--- config.mk ---
export PLATFORM = ihp-sg13g2
export DESIGN_NAME = eth_port_arb_flat
export DESIGN_NICKNAME = d
export VERILOG_FILES = /design/src/rtl/eth_port_arb_if.sv /design/src/rtl/eth_port_arb.sv /design/src/flat_wrapper.sv
export SDC_FILE = /design/constraint.sdc
export NUM_CORES = 1
export LEC_CHECK = 0
export ABC_AREA = 1
export BUFFER_PORTS_ARGS = -buffer_cell sg13g2_buf_2
export CAP_MARGIN = 20
export CORE_ASPECT_RATIO = 0.8
export CORE_MARGIN = 22
export CORE_UTILIZATION = 45
export CTS_CLUSTER_SIZE = 5
export DETAILED_ROUTE_END_ITERATION = 8
export PLACE_DENSITY_LB_ADDON = 0.15
export SYNTH_ARGS = -nofsm -noshare
export SYNTH_HDL_FRONTEND = slang
export SYNTH_SLANG_ARGS = --single-unit
--- constraint.sdc ---
create_clock -name clk -period 3 [get_ports clk]
set_clock_uncertainty 0.15 [all_clocks]
set_input_delay 0.6 -clock clk [delete_from_list [all_inputs] [get_ports clk]]
set_output_delay 0.6 -clock clk [all_outputs]
set_load 0.01 [all_outputs]
--- src/rtl/eth_port_arb_if.sv ---
`default_nettype none
// ============================================================================
// Module   : eth_port_arb_if
// Brief    : Requester-side and egress-side signal bundle for eth_port_arb.
// Revision : 1.0
// ============================================================================
interface eth_port_arb_if #(
    parameter int NUM_REQ = 2
);
    logic [NUM_REQ-1:0]    req;
    logic [NUM_REQ-1:0]    in_vld;
    logic [34*NUM_REQ-1:0] in_word;
    logic [NUM_REQ-1:0]    gnt;
    logic [NUM_REQ-1:0]    acc;
    logic                  out_stall;
    logic                  out_vld;
    logic [33:0]           out_word;

    modport slave (
        input  req, in_vld, in_word, out_stall,
        output gnt, acc, out_vld, out_word
    );

    modport master (
        output req, in_vld, in_word, out_stall,
        input  gnt, acc, out_vld, out_word
    );
endinterface
`default_nettype wire

--- src/rtl/eth_port_arb.sv ---
`default_nettype none
// ============================================================================
// Module   : eth_port_arb
// Brief    : Packet-level round-robin arbiter and output mux for one egress port.
// Revision : 1.0
// ============================================================================
module eth_port_arb #(
    parameter int NUM_REQ   = 2,
    parameter int MAX_BEATS = 64,
    parameter int CNT_W     = 16
) (
    input  logic             clk,
    input  logic             reset,
    eth_port_arb_if.slave    bus,
    output logic             busy,
    output logic             timeout_err,
    output logic [CNT_W-1:0] pkt_cnt
);

    localparam int C_IDX_W  = $clog2(NUM_REQ);
    localparam int C_BEAT_W = (MAX_BEATS > 1) ? $clog2(MAX_BEATS) : 1;
    localparam int C_WORD_W = 34;

    typedef enum logic [0:0] {
        ST_IDLE = 1'b0,
        ST_LOCK = 1'b1
    } state_t;

    state_t                r_state;
    logic [C_IDX_W-1:0]    r_owner;
    logic [C_IDX_W-1:0]    r_rr_ptr;
    logic [C_BEAT_W-1:0]   r_beat_cnt;
    logic [NUM_REQ-1:0]    r_gnt;
    logic                  r_out_vld;
    logic [C_WORD_W-1:0]   r_out_word;
    logic                  r_timeout_err;
    logic [CNT_W-1:0]      r_pkt_cnt;

    logic [C_IDX_W:0]      w_cand;
    logic [C_IDX_W-1:0]    w_win;
    logic                  w_any;
    logic [NUM_REQ-1:0]    w_win_onehot;
    logic [C_WORD_W-1:0]   w_own_word;
    logic [NUM_REQ-1:0]    w_acc;
    logic                  w_accept;
    logic                  w_last;
    logic                  w_force;
    logic                  w_release;
    logic [C_IDX_W-1:0]    w_next_ptr;

    // Scan from rr_ptr upward with wraparound; the first requester hit wins.
    always_comb begin
        w_cand = '0;
        w_win  = '0;
        w_any  = 1'b0;
        for (int k = 0; k < NUM_REQ; k++) begin
            w_cand = {1'b0, r_rr_ptr} + (C_IDX_W+1)'(k);
            if (w_cand >= (C_IDX_W+1)'(NUM_REQ)) begin
                w_cand = w_cand - (C_IDX_W+1)'(NUM_REQ);
            end
            if (!w_any && bus.req[w_cand[C_IDX_W-1:0]]) begin
                w_any = 1'b1;
                w_win = w_cand[C_IDX_W-1:0];
            end
        end
    end

    assign w_win_onehot = NUM_REQ'(1) << w_win;

    always_comb begin
        w_own_word = '0;
        for (int i = 0; i < NUM_REQ; i++) begin
            if (r_owner == C_IDX_W'(i)) begin
                w_own_word = bus.in_word[C_WORD_W*i +: C_WORD_W];
            end
        end
    end

    // gnt is zero outside LOCK, so any accept belongs to the current owner.
    assign w_acc      = r_gnt & bus.in_vld & {NUM_REQ{~bus.out_stall}};
    assign w_accept   = |w_acc;
    assign w_last     = (r_beat_cnt == C_BEAT_W'(MAX_BEATS - 1));
    assign w_force    = w_accept & ~w_own_word[33] & w_last;
    assign w_release  = w_accept & (w_own_word[33] | w_last);
    assign w_next_ptr = (r_owner == C_IDX_W'(NUM_REQ - 1)) ? '0 : r_owner + C_IDX_W'(1);

    always_ff @(posedge clk or posedge reset) begin
        if (reset) begin
            r_state       <= ST_IDLE;
            r_owner       <= '0;
            r_rr_ptr      <= '0;
            r_beat_cnt    <= '0;
            r_gnt         <= '0;
            r_out_vld     <= 1'b0;
            r_out_word    <= '0;
            r_timeout_err <= 1'b0;
            r_pkt_cnt     <= '0;
        end else begin
            r_out_vld     <= 1'b0;
            r_timeout_err <= 1'b0;
            case (r_state)
                ST_IDLE: begin
                    if (w_any) begin
                        r_gnt      <= w_win_onehot;
                        r_owner    <= w_win;
                        r_beat_cnt <= '0;
                        r_state    <= ST_LOCK;
                    end
                end
                ST_LOCK: begin
                    if (w_accept) begin
                        r_out_vld  <= 1'b1;
                        r_out_word <= {w_own_word[33] | w_force, w_own_word[32:0]};
                        r_beat_cnt <= r_beat_cnt + C_BEAT_W'(1);
                        if (w_release) begin
                            r_gnt         <= '0;
                            r_rr_ptr      <= w_next_ptr;
                            r_pkt_cnt     <= r_pkt_cnt + CNT_W'(1);
                            r_timeout_err <= w_force;
                            r_state       <= ST_IDLE;
                        end
                    end
                end
                default: r_state <= ST_IDLE;
            endcase
        end
    end

    assign bus.gnt      = r_gnt;
    assign bus.acc      = w_acc;
    assign bus.out_vld  = r_out_vld;
    assign bus.out_word = r_out_word;
    assign busy         = (r_state == ST_LOCK);
    assign timeout_err  = r_timeout_err;
    assign pkt_cnt      = r_pkt_cnt;

endmodule
`default_nettype wire

--- src/flat_wrapper.sv ---
// flat-port wrapper written by rule: the top's interface ports become plain ports
module eth_port_arb_flat 
#(
    parameter int NUM_REQ   = 2,
    parameter int MAX_BEATS = 64,
    parameter int CNT_W     = 16
)
  (clk, reset, busy, timeout_err, pkt_cnt, bus_req, bus_in_vld, bus_in_word, bus_out_stall, bus_gnt, bus_acc, bus_out_vld, bus_out_word);
  eth_port_arb_if #(.NUM_REQ(NUM_REQ)) bus_i ();
  input  logic clk;
  input  logic reset;
  output logic busy;
  output logic timeout_err;
  output logic [CNT_W-1:0] pkt_cnt;
  input wire logic [$bits(bus_i.req)-1:0] bus_req;
  input wire logic [$bits(bus_i.in_vld)-1:0] bus_in_vld;
  input wire logic [$bits(bus_i.in_word)-1:0] bus_in_word;
  input wire logic [$bits(bus_i.out_stall)-1:0] bus_out_stall;
  output wire logic [$bits(bus_i.gnt)-1:0] bus_gnt;
  output wire logic [$bits(bus_i.acc)-1:0] bus_acc;
  output wire logic [$bits(bus_i.out_vld)-1:0] bus_out_vld;
  output wire logic [$bits(bus_i.out_word)-1:0] bus_out_word;
  assign bus_i.req = bus_req;
  assign bus_i.in_vld = bus_in_vld;
  assign bus_i.in_word = bus_in_word;
  assign bus_i.out_stall = bus_out_stall;
  assign bus_gnt = bus_i.gnt;
  assign bus_acc = bus_i.acc;
  assign bus_out_vld = bus_i.out_vld;
  assign bus_out_word = bus_i.out_word;
  eth_port_arb #(.NUM_REQ(NUM_REQ), .MAX_BEATS(MAX_BEATS), .CNT_W(CNT_W)) u_core (.clk(clk), .reset(reset), .bus(bus_i), .busy(busy), .timeout_err(timeout_err), .pkt_cnt(pkt_cnt));
endmodule
==> impl_metrics.toml, run 1 <==
[die]
die_w_um = 165.9
initial_core_util_pct = 46.58
nWellTaps = 0
die_area_um2 = 23460
dieHeight_um = 141.5
core_um2 = 11480
rows = 25
io_pins = 132

[place]
port_buffers = 131
place_area_um2 = 6626
pre_cts_slack_ps = 965.4
post-dp-hpwl_um = 10160
gp_congestion = 0.5817

[drt]
vias = 2569
dr.first_iter.drc_count = 136
wl_metal2_um = 6640
wirelength_um = 12110
ant_nets = 0
metal3_length_um = 5356
drc = 0
via_per_inst = 5.319
drt_pre_antenna_iters = 4
avgRoutedWirePerCell_um = 25.07
wl_metal4_um = 110

[critical_path]
cpPeakStageDelay_ps = 190
crit_path_frequent_cell = "nand2_1"
worstPathRequired_ps = 3040
end_kind = "flip-flop"
path_max_fanout = 7
crit_slowest_cell = "buf_1"
start_kind = "primary input"
worstSetupPathType = "primary input to flip-flop"
crit_arrival_ps = 1740
worstPathCellList = "buf_2, inv_1, nand3_1, nand2_1, nand2_1, a21oi_2, buf_1, inv_2, nor3_1, xnor2_1"

[synth]
synth_top_area_share_pct = 57.74
synth_top_area_cell = "dfrbpq_1"
netlist_area_um2 = 5345
syn_area_per_cell_um2 = 16.81
ys_top_cells_by_area = "dfrbpq_1, o21ai_1, nand2b_1"
synth-seq-area-share_pct = 57.74
synth_nets = 393
syn_inst = 318
ys_types = 25
ys_warn_count = 1
ys_seq_elements = 63

[sta]
final-max-slew-violation-count = 0
rsz0062_at_grt = "no"
fin_setup_tns_ps = 0
drv_fanout = 1
fmax_mhz = 588.0
setup_viol = 0
period_minus_slack_ps = 1701
setup_slack_ps = 1299
hold_viol = 0
worst_slew_pin_slew_ps = 221.6
fin_crit_sh_pct = 56.69
slew_headroom_pct = 91.16

[cts]
cts_tree = "done"
cts_hold_buf = 0
post-cts-setup-buffer-count = 0
root_buffer = "buf_4"
numCtsBuffers = 17
clk_latency_ps = 320
cts_resized = 0
cts.sinks = 63
clkSlewWorstSetupHoldPaths_ps = 30
htreeDepth = 4
cts_buffer_depth = 2

[power]
p_leak_nw = 321.7
peakVddDrop_uv = 6467
p_total_mw = 2.985
power.density_nw_per_um2 = 425.0

[grt]
antenna_found_initial = 0
grt_max_degree = 17
grt.overflow.total = 0
globalRouteTotalUtil_pct = 6.964
grt_pass1_wl_um = 17960
first_global_vias = 2668

[layout]
design_area_um2 = 7024
antenna_cells = 0
final_nets = 559
drive_gt1_share_pct = 33.54
finalCoreUtilization_pct = 61.20
area_growth_pct = 31.40

[run_status]
violations = "max-fanout violations"
run_status = "finished with violations"

[flow_run]
timing.max_cap.violations = 0

[hold_path]
min_path_type = "flip-flop to flip-flop"
## cells in the final DEF (no fill, tap or decap)
cell type,count
nor3_2,1
nor2b_1,1
nand2_2,6
and4_1,1
nand3b_1,1
inv_2,1
a21oi_1,11
o21ai_1,71
nor3_1,3
nand3_1,4
nand4_1,2
xnor2_1,11
nor2b_2,1
nand2b_1,38
xor2_1,4
buf_2,131
inv_1,23
dfrbpq_1,63
buf_8,16
nand2_1,43
a21o_1,1
buf_4,1
nor2_2,4
buf_1,32
nor2_1,12
a21oi_2,1
## cell type report
type | count | area [um2]
multi-input cells | 216 | 1992
inverters | 23 | 127.0
clock inverters | 1 | 5.443
flip-flops and latches | 63 | 3086
clock buffers | 17 | 391.9
fillers | 624 | 4453
repair buffers | 163 | 1421
## metal layers
| layer | part of all wire (%) | track usage, % |
|---|---|---|
| Metal2 | 55 | 17.45 |
| Metal3 | 44 | 11.24 |
| Metal4 | 0.91 | 0 |
| Metal5 | 0 | 0 |
## cell usage after synthesis
| library cell | instances |
|---|---|
| a21o_1 | 1 |
| a21oi_1 | 11 |
| a21oi_2 | 1 |
| and4_1 | 1 |
| buf_1 | 14 |
| buf_4 | 1 |
| buf_8 | 1 |
| dfrbpq_1 | 63 |
| inv_1 | 22 |
| inv_2 | 1 |
| nand2_1 | 43 |
| nand2_2 | 6 |
| nand2b_1 | 38 |
| nand3_1 | 4 |
| nand3b_1 | 1 |
| nand4_1 | 2 |
| nor2_1 | 12 |
| nor2_2 | 4 |
| nor2b_1 | 1 |
| nor2b_2 | 1 |
| nor3_1 | 3 |
| nor3_2 | 1 |
| o21ai_1 | 71 |
| xnor2_1 | 11 |
| xor2_1 | 4 |
## flip-flops by register name, indices dropped and copies added (netlist names), 2 cells and up
signal               flops
u_core.bus.out_word     34
u_core.pkt_cnt          16
u_core.r_beat_cnt        6
u_core.bus.gnt           2
## cell families (layout without fill, tap and decap cells)
| logic type | Yosys count | in the layout | synth area share, % |
|---|---|---|---|
| buffers and inverters | 39 | 204 | 4.990 |
| DFF | 63 | 63 | 57.74 |
| xor gates and xnor gates | 15 | 15 | 4.073 |
| and+or+nand+nor | 117 | 117 | 18.77 |
| AOI/OAI and AO/OA | 84 | 84 | 14.43 |
## metrics by stage
stage	hold WS (ps)	std cells
4_1_cts	140.3	483
6_report	136.8	483
5_1_grt	151.9	483
3_3_place_gp	127.1	465
2_1_floorplan	121.0	318
3_5_place_dp	130.8	465
## report_power, final
part / switching, mW / internal [mW]
Clock: 0.224 / 0.401
Combinational: 0.418 / 0.311
Sequential: 0.104 / 1.53
## final timing paths
kind,startpoint,to,slack (ps),cells past startpoint
setup / recovery,bus_out_stall,u_core.pkt_cnt[15],1300,10
hold / removal,u_core.bus.out_word[5],u_core.bus.out_word[5],140,2
setup reg to reg,u_core.r_beat_cnt[0],u_core.pkt_cnt[15],1370,10
hold reg to reg,u_core.bus.out_word[5],u_core.bus.out_word[5],140,2
max in group asynchronous,reset,u_core.bus.out_word[8],1700,4
min in group asynchronous,reset,u_core.bus.out_word[6],480,2
## worst max-delay path, delay by kind of cell
family | cells | cell delay, ps
buffers and inverters | 4 | 400
xor gates and xnor gates | 1 | 140
AOI/OAI and AO/OA | 1 | 150
and+or+nand+nor | 4 | 450
No activity file was read; power rests on OpenSTA's default activity.
==> inputs of run 2 (changes only) <==
clock period = 1.67 ns   (was 3 ns; I/O delays follow)
==> impl_metrics.toml, run 2 (synthesized netlist as in run 1, its figures left out) <==
[power]
peakVddDrop_uv = 12580
p_total_mw = 5.399
power.density_nw_per_um2 = 760.1
p_leak_nw = 318.5

[die]
dieHeight_um = 141.5
nWellTaps = 0
die_area_um2 = 23460
die_w_um = 165.9
initial_core_util_pct = 46.58
core_um2 = 11480
rows = 25
io_pins = 132

[layout]
antenna_cells = 0
design_area_um2 = 7103
final_nets = 565
largest_reg_flops = 34
area_growth_pct = 32.89
stdcell_count = 489
layout_commonest_cell = "buf_2"
mostFrequentLayoutCells = "buf_2, o21ai_1, dfrbpq_1"
drive_gt1_share_pct = 33.95

[cts]
numCtsBuffers = 17
cts_resized = 0
clk_latency_ps = 330
cts_hold_buf = 0
cts.sinks = 63
clkSlewWorstSetupHoldPaths_ps = 30
cts_tree = "done"
htreeDepth = 4
post-cts-setup-buffer-count = 0
cts_buffer_depth = 2
root_buffer = "buf_4"

[critical_path]
worst-path-buf-inv = 1
worstSetupPathType = "flip-flop to flip-flop"
start_kind = "flip-flop"
end_kind = "flip-flop"
crit_slowest_cell = "dfrbpq_1"
crit_path_frequent_cell = "nand2_2"
worstPathCellList = "nand2_2, nor2_2, nand2_2, nor2_2, nand2_2, a21oi_2, buf_2, nand2b_1, nor2_1, xnor2_1"
critical-path-top-delay-family = "simple AND/OR/NAND/NOR gates"
cpPeakStageDelay_ps = 210
worstPathRequired_ps = 1720
path_max_fanout = 5
crit_arrival_ps = 1470

[sta]
worst_slew_pin_slew_ps = 223.0
drv_fanout = 1
rsz0062_at_grt = "no"
setup_viol = 0
period_minus_slack_ps = 1419
fin_crit_sh_pct = 84.97
final-max-slew-violation-count = 0
fmax_mhz = 704.7
hold_viol = 0
fin_setup_tns_ps = 0
whs_ps = 76.69
slew_headroom_pct = 91.11

[drt]
drt_pre_antenna_iters = 4
dr.first_iter.drc_count = 107
vias = 2590
ant_nets = 0
wirelength_um = 12030
via_per_inst = 5.297
drc = 0
avgRoutedWirePerCell_um = 24.60

[place]
dp_cells = 471
post-dp-hpwl_um = 10050
port_buffers = 131
gp_congestion = 0.5656
place_area_um2 = 6706

[grt]
grt_max_degree = 17
globalRouteTotalUtil_pct = 7.103
antenna_found_initial = 0
grt_pass1_wl_um = 18350
grt.overflow.total = 0
first_global_vias = 2811

[hold_path]
min_path_type = "primary input to flip-flop"

[run_status]
run_status = "finished with violations"
violations = "max-fanout violations"

[flow_run]
timing.max_cap.violations = 0
==> run 2: changes by cell type in the layout (fill, tap and decap cells not counted) <==
cell	before	now
buf_1	32	35
inv_2	1	2
buf_8	16	18
inv_1	23	22
buf_2	131	132
==> run 2: worst min-delay path, delay by kind of cell <==
| family | cells | cell delay (ps) |
|---|---|---|
| AO/OA/AOI/OAI | 2 | 130 |
| buffers and inverters | 1 | 60 |
==> run 2: path summary, 6_finish.rpt <==
path                                         startpoint                      end  slack [ps]  depth (start not counted)
worst min register to register  u_core.bus.out_word[19]  u_core.bus.out_word[19]         140                          2
worst max-delay path               u_core.r_beat_cnt[1]        u_core.pkt_cnt[9]         250                         10
min in group asynchronous                         reset  u_core.bus.out_word[13]         130                          2
worst min-delay path                    bus_in_word[41]   u_core.bus.out_word[7]          80                          3
max in group asynchronous                         reset       u_core.timeout_err         860                          4
worst max register to register     u_core.r_beat_cnt[1]        u_core.pkt_cnt[9]         250                         10
==> run 2: area by class of cell <==
| cell class | count | area [um2] |
|---|---|---|
| clock buffer | 17 | 391.9 |
| clock inverter | 1 | 5.443 |
| fill | 624 | 4373 |
| inverter | 23 | 128.8 |
| multi-input combinational | 216 | 1992 |
| sequential | 63 | 3086 |
| timing repair buffer | 169 | 1499 |
==> run 2: per-stage QoR <==
step                setup WS [ps]  utilization (%)
floorplan                   328.4                -
global placement            178.8            58.43
detailed placement          144.6            58.43
CTS                         246.5            61.90
global route                146.6            61.90
finish                      251.0            61.90
==> run 2: routing by layer <==
layer | GRT usage [%] | routed length, um | up-vias
Metal1 | - | - | 1434
Metal2 | 18.52 | 6854 | 1140
Metal3 | 10.93 | 5110 | 16
Metal4 | 0 | 65 | 0
Metal5 | 0 | 0 | -
==> run 2: power breakdown <==
part / internal, mW / switching [mW]
Sequential: 2.74 / 0.184
Combinational: 0.588 / 0.765
Clock: 0.721 / 0.397
==> inputs of run 3 (changes only) <==
clock period = 1.3 ns   (was 1.67 ns; I/O delays follow)
==> impl_metrics.toml, run 3 (synthesized netlist as in run 1, its figures left out) <==
[run_status]
run_status = "finished with violations"
violations = "max-fanout violations, negative setup slack"

[cts]
htreeDepth = 4
cts_buffer_depth = 2
clkSlewWorstSetupHoldPaths_ps = 30
cts_tree = "done"
clk_latency_ps = 320
root_buffer = "buf_4"
cts.sinks = 63
numCtsBuffers = 17

[critical_path]
path_max_fanout = 3
worstPathRequired_ps = 1350
start_kind = "flip-flop"
crit_arrival_ps = 1390
worstSetupPathType = "flip-flop to flip-flop"
end_kind = "flip-flop"

[drt]
vias = 2676
dr.first_iter.drc_count = 121
via_per_inst = 5.126
drc = 0
ant_nets = 0
drt_pre_antenna_iters = 4
avgRoutedWirePerCell_um = 24.08
wirelength_um = 12570

[sta]
drv_fanout = 1
fin_setup_tns_ps = -52.03
fin_crit_sh_pct = 103.1
hold_viol = 0
setup_slack_ps = -40.64
final-max-slew-violation-count = 0
period_minus_slack_ps = 1341
rsz0062_at_grt = "yes"
setup_viol = 3
slew_headroom_pct = 90.63
worst_slew_pin_slew_ps = 235.0
fmax_mhz = 745.9

[power]
peakVddDrop_uv = 14040
power.density_nw_per_um2 = 935.1
seqPwrFrac_pct = 53.0
p_leak_nw = 292.7
swShare_pct = 24.67
power_frac_comb_pct = 26.8
pwr-share-clk_pct = 20.2
intPower_mw = 5.340
p_sw_mw = 1.749

[die]
core_um2 = 11480
die_w_um = 165.9
rows = 25
io_pins = 132
initial_core_util_pct = 46.58
die_area_um2 = 23460
dieHeight_um = 141.5
nWellTaps = 0

[layout]
final_nets = 598
layout_commonest_cell = "buf_2"
stdcell_count = 522
area_growth_pct = 41.82
mostFrequentLayoutCells = "buf_2, o21ai_1, dfrbpq_1"
fill_cells = 604
largest_reg_flops = 34
drive_gt1_share_pct = 40.04
antenna_cells = 0

[place]
gp_congestion = 0.5593
port_buffers = 131
post-dp-hpwl_um = 10290
dp_cells = 493

[grt]
grt.overflow.total = 0
grt_max_degree = 17
antenna_found_initial = 0
first_global_vias = 2826
globalRouteTotalUtil_pct = 7.288
grt_pass1_wl_um = 18840

[hold_path]
min_path_type = "primary input to flip-flop"

[flow_run]
timing.max_cap.violations = 0
## run 3: timing repair
action                                  4_1_cts  5_1_grt
pin swaps                                     0       11
hold endpoints to repair                      5        0
hold buffers                                  5        0
endpoints found under the setup margin        2       49
setup buffers                                 0        6
gates resized for setup                       3       29
## run 3: through the flow
stage	hold WS, ps	util, %	power (mW)	cell area (um2)	setup slack (ps)
2_1_floorplan	121.0	-	4.676	5347	32.45
3_3_place_gp	127.2	60.55	5.591	6949	-65.21
3_5_place_dp	130.0	60.55	5.645	6949	-129.7
4_1_cts	1.955	64.92	7.108	7450	-4.408
5_1_grt	5.304	66.06	7.468	7581	-119.8
6_report	15.95	66.06	7.089	7581	-40.64
## run 3: layout make-up
class	count	area, um2	share of cell area, %
multi-input cells	216	2052	27.07
clock inverters	1	5.443	0.07180
inverters	23	134.3	1.771
repair buffers	202	1898	25.04
flip-flops and latches	63	3099	40.88
clock buffers	17	391.9	5.170
## run 3: power by group through the flow
stage          Sequential, mW  Combinational, mW  Clock, mW
2_1_floorplan            3.86              0.817          0
3_3_place_gp             3.75               1.84          0
3_5_place_dp             3.77               1.88          0
4_1_cts                  3.74               1.90       1.46
5_1_grt                  3.81               2.12       1.54
6_report                 3.76               1.90       1.43
## run 3: path summary, 6_finish.rpt
kind	from	endpoint	slack, ps	cells after the start
max in group asynchronous	reset	u_core.r_beat_cnt[0]	630	3
min reg2reg	u_core.bus.out_word[16]	u_core.bus.out_word[16]	130	2
max reg2reg	u_core.pkt_cnt[0]	u_core.pkt_cnt[15]	-40	8
max	u_core.pkt_cnt[0]	u_core.pkt_cnt[15]	-40	8
min	bus_in_word[47]	u_core.bus.out_word[13]	20	3
min in group asynchronous	reset	u_core.r_rr_ptr	60	2
## run 3: layer usage
metal   up-vias  GRT usage, %  wire [um]  share of wire, %
Metal5        -             0          0                 0
Metal4        0             0         76              0.60
Metal3       22         11.56       5305                42
Metal2     1159         18.54       7190                57
Metal1     1495             -          -                 -
## run 3: critical path: stages, from the launching register on
cell,delay [ps]
dfrbpq_2,190
nand2_2,60
nor2_2,60
nand3_1,120
nor3_2,140
nand4_1,130
buf_2,130
nor3_2,120
xnor2_1,110
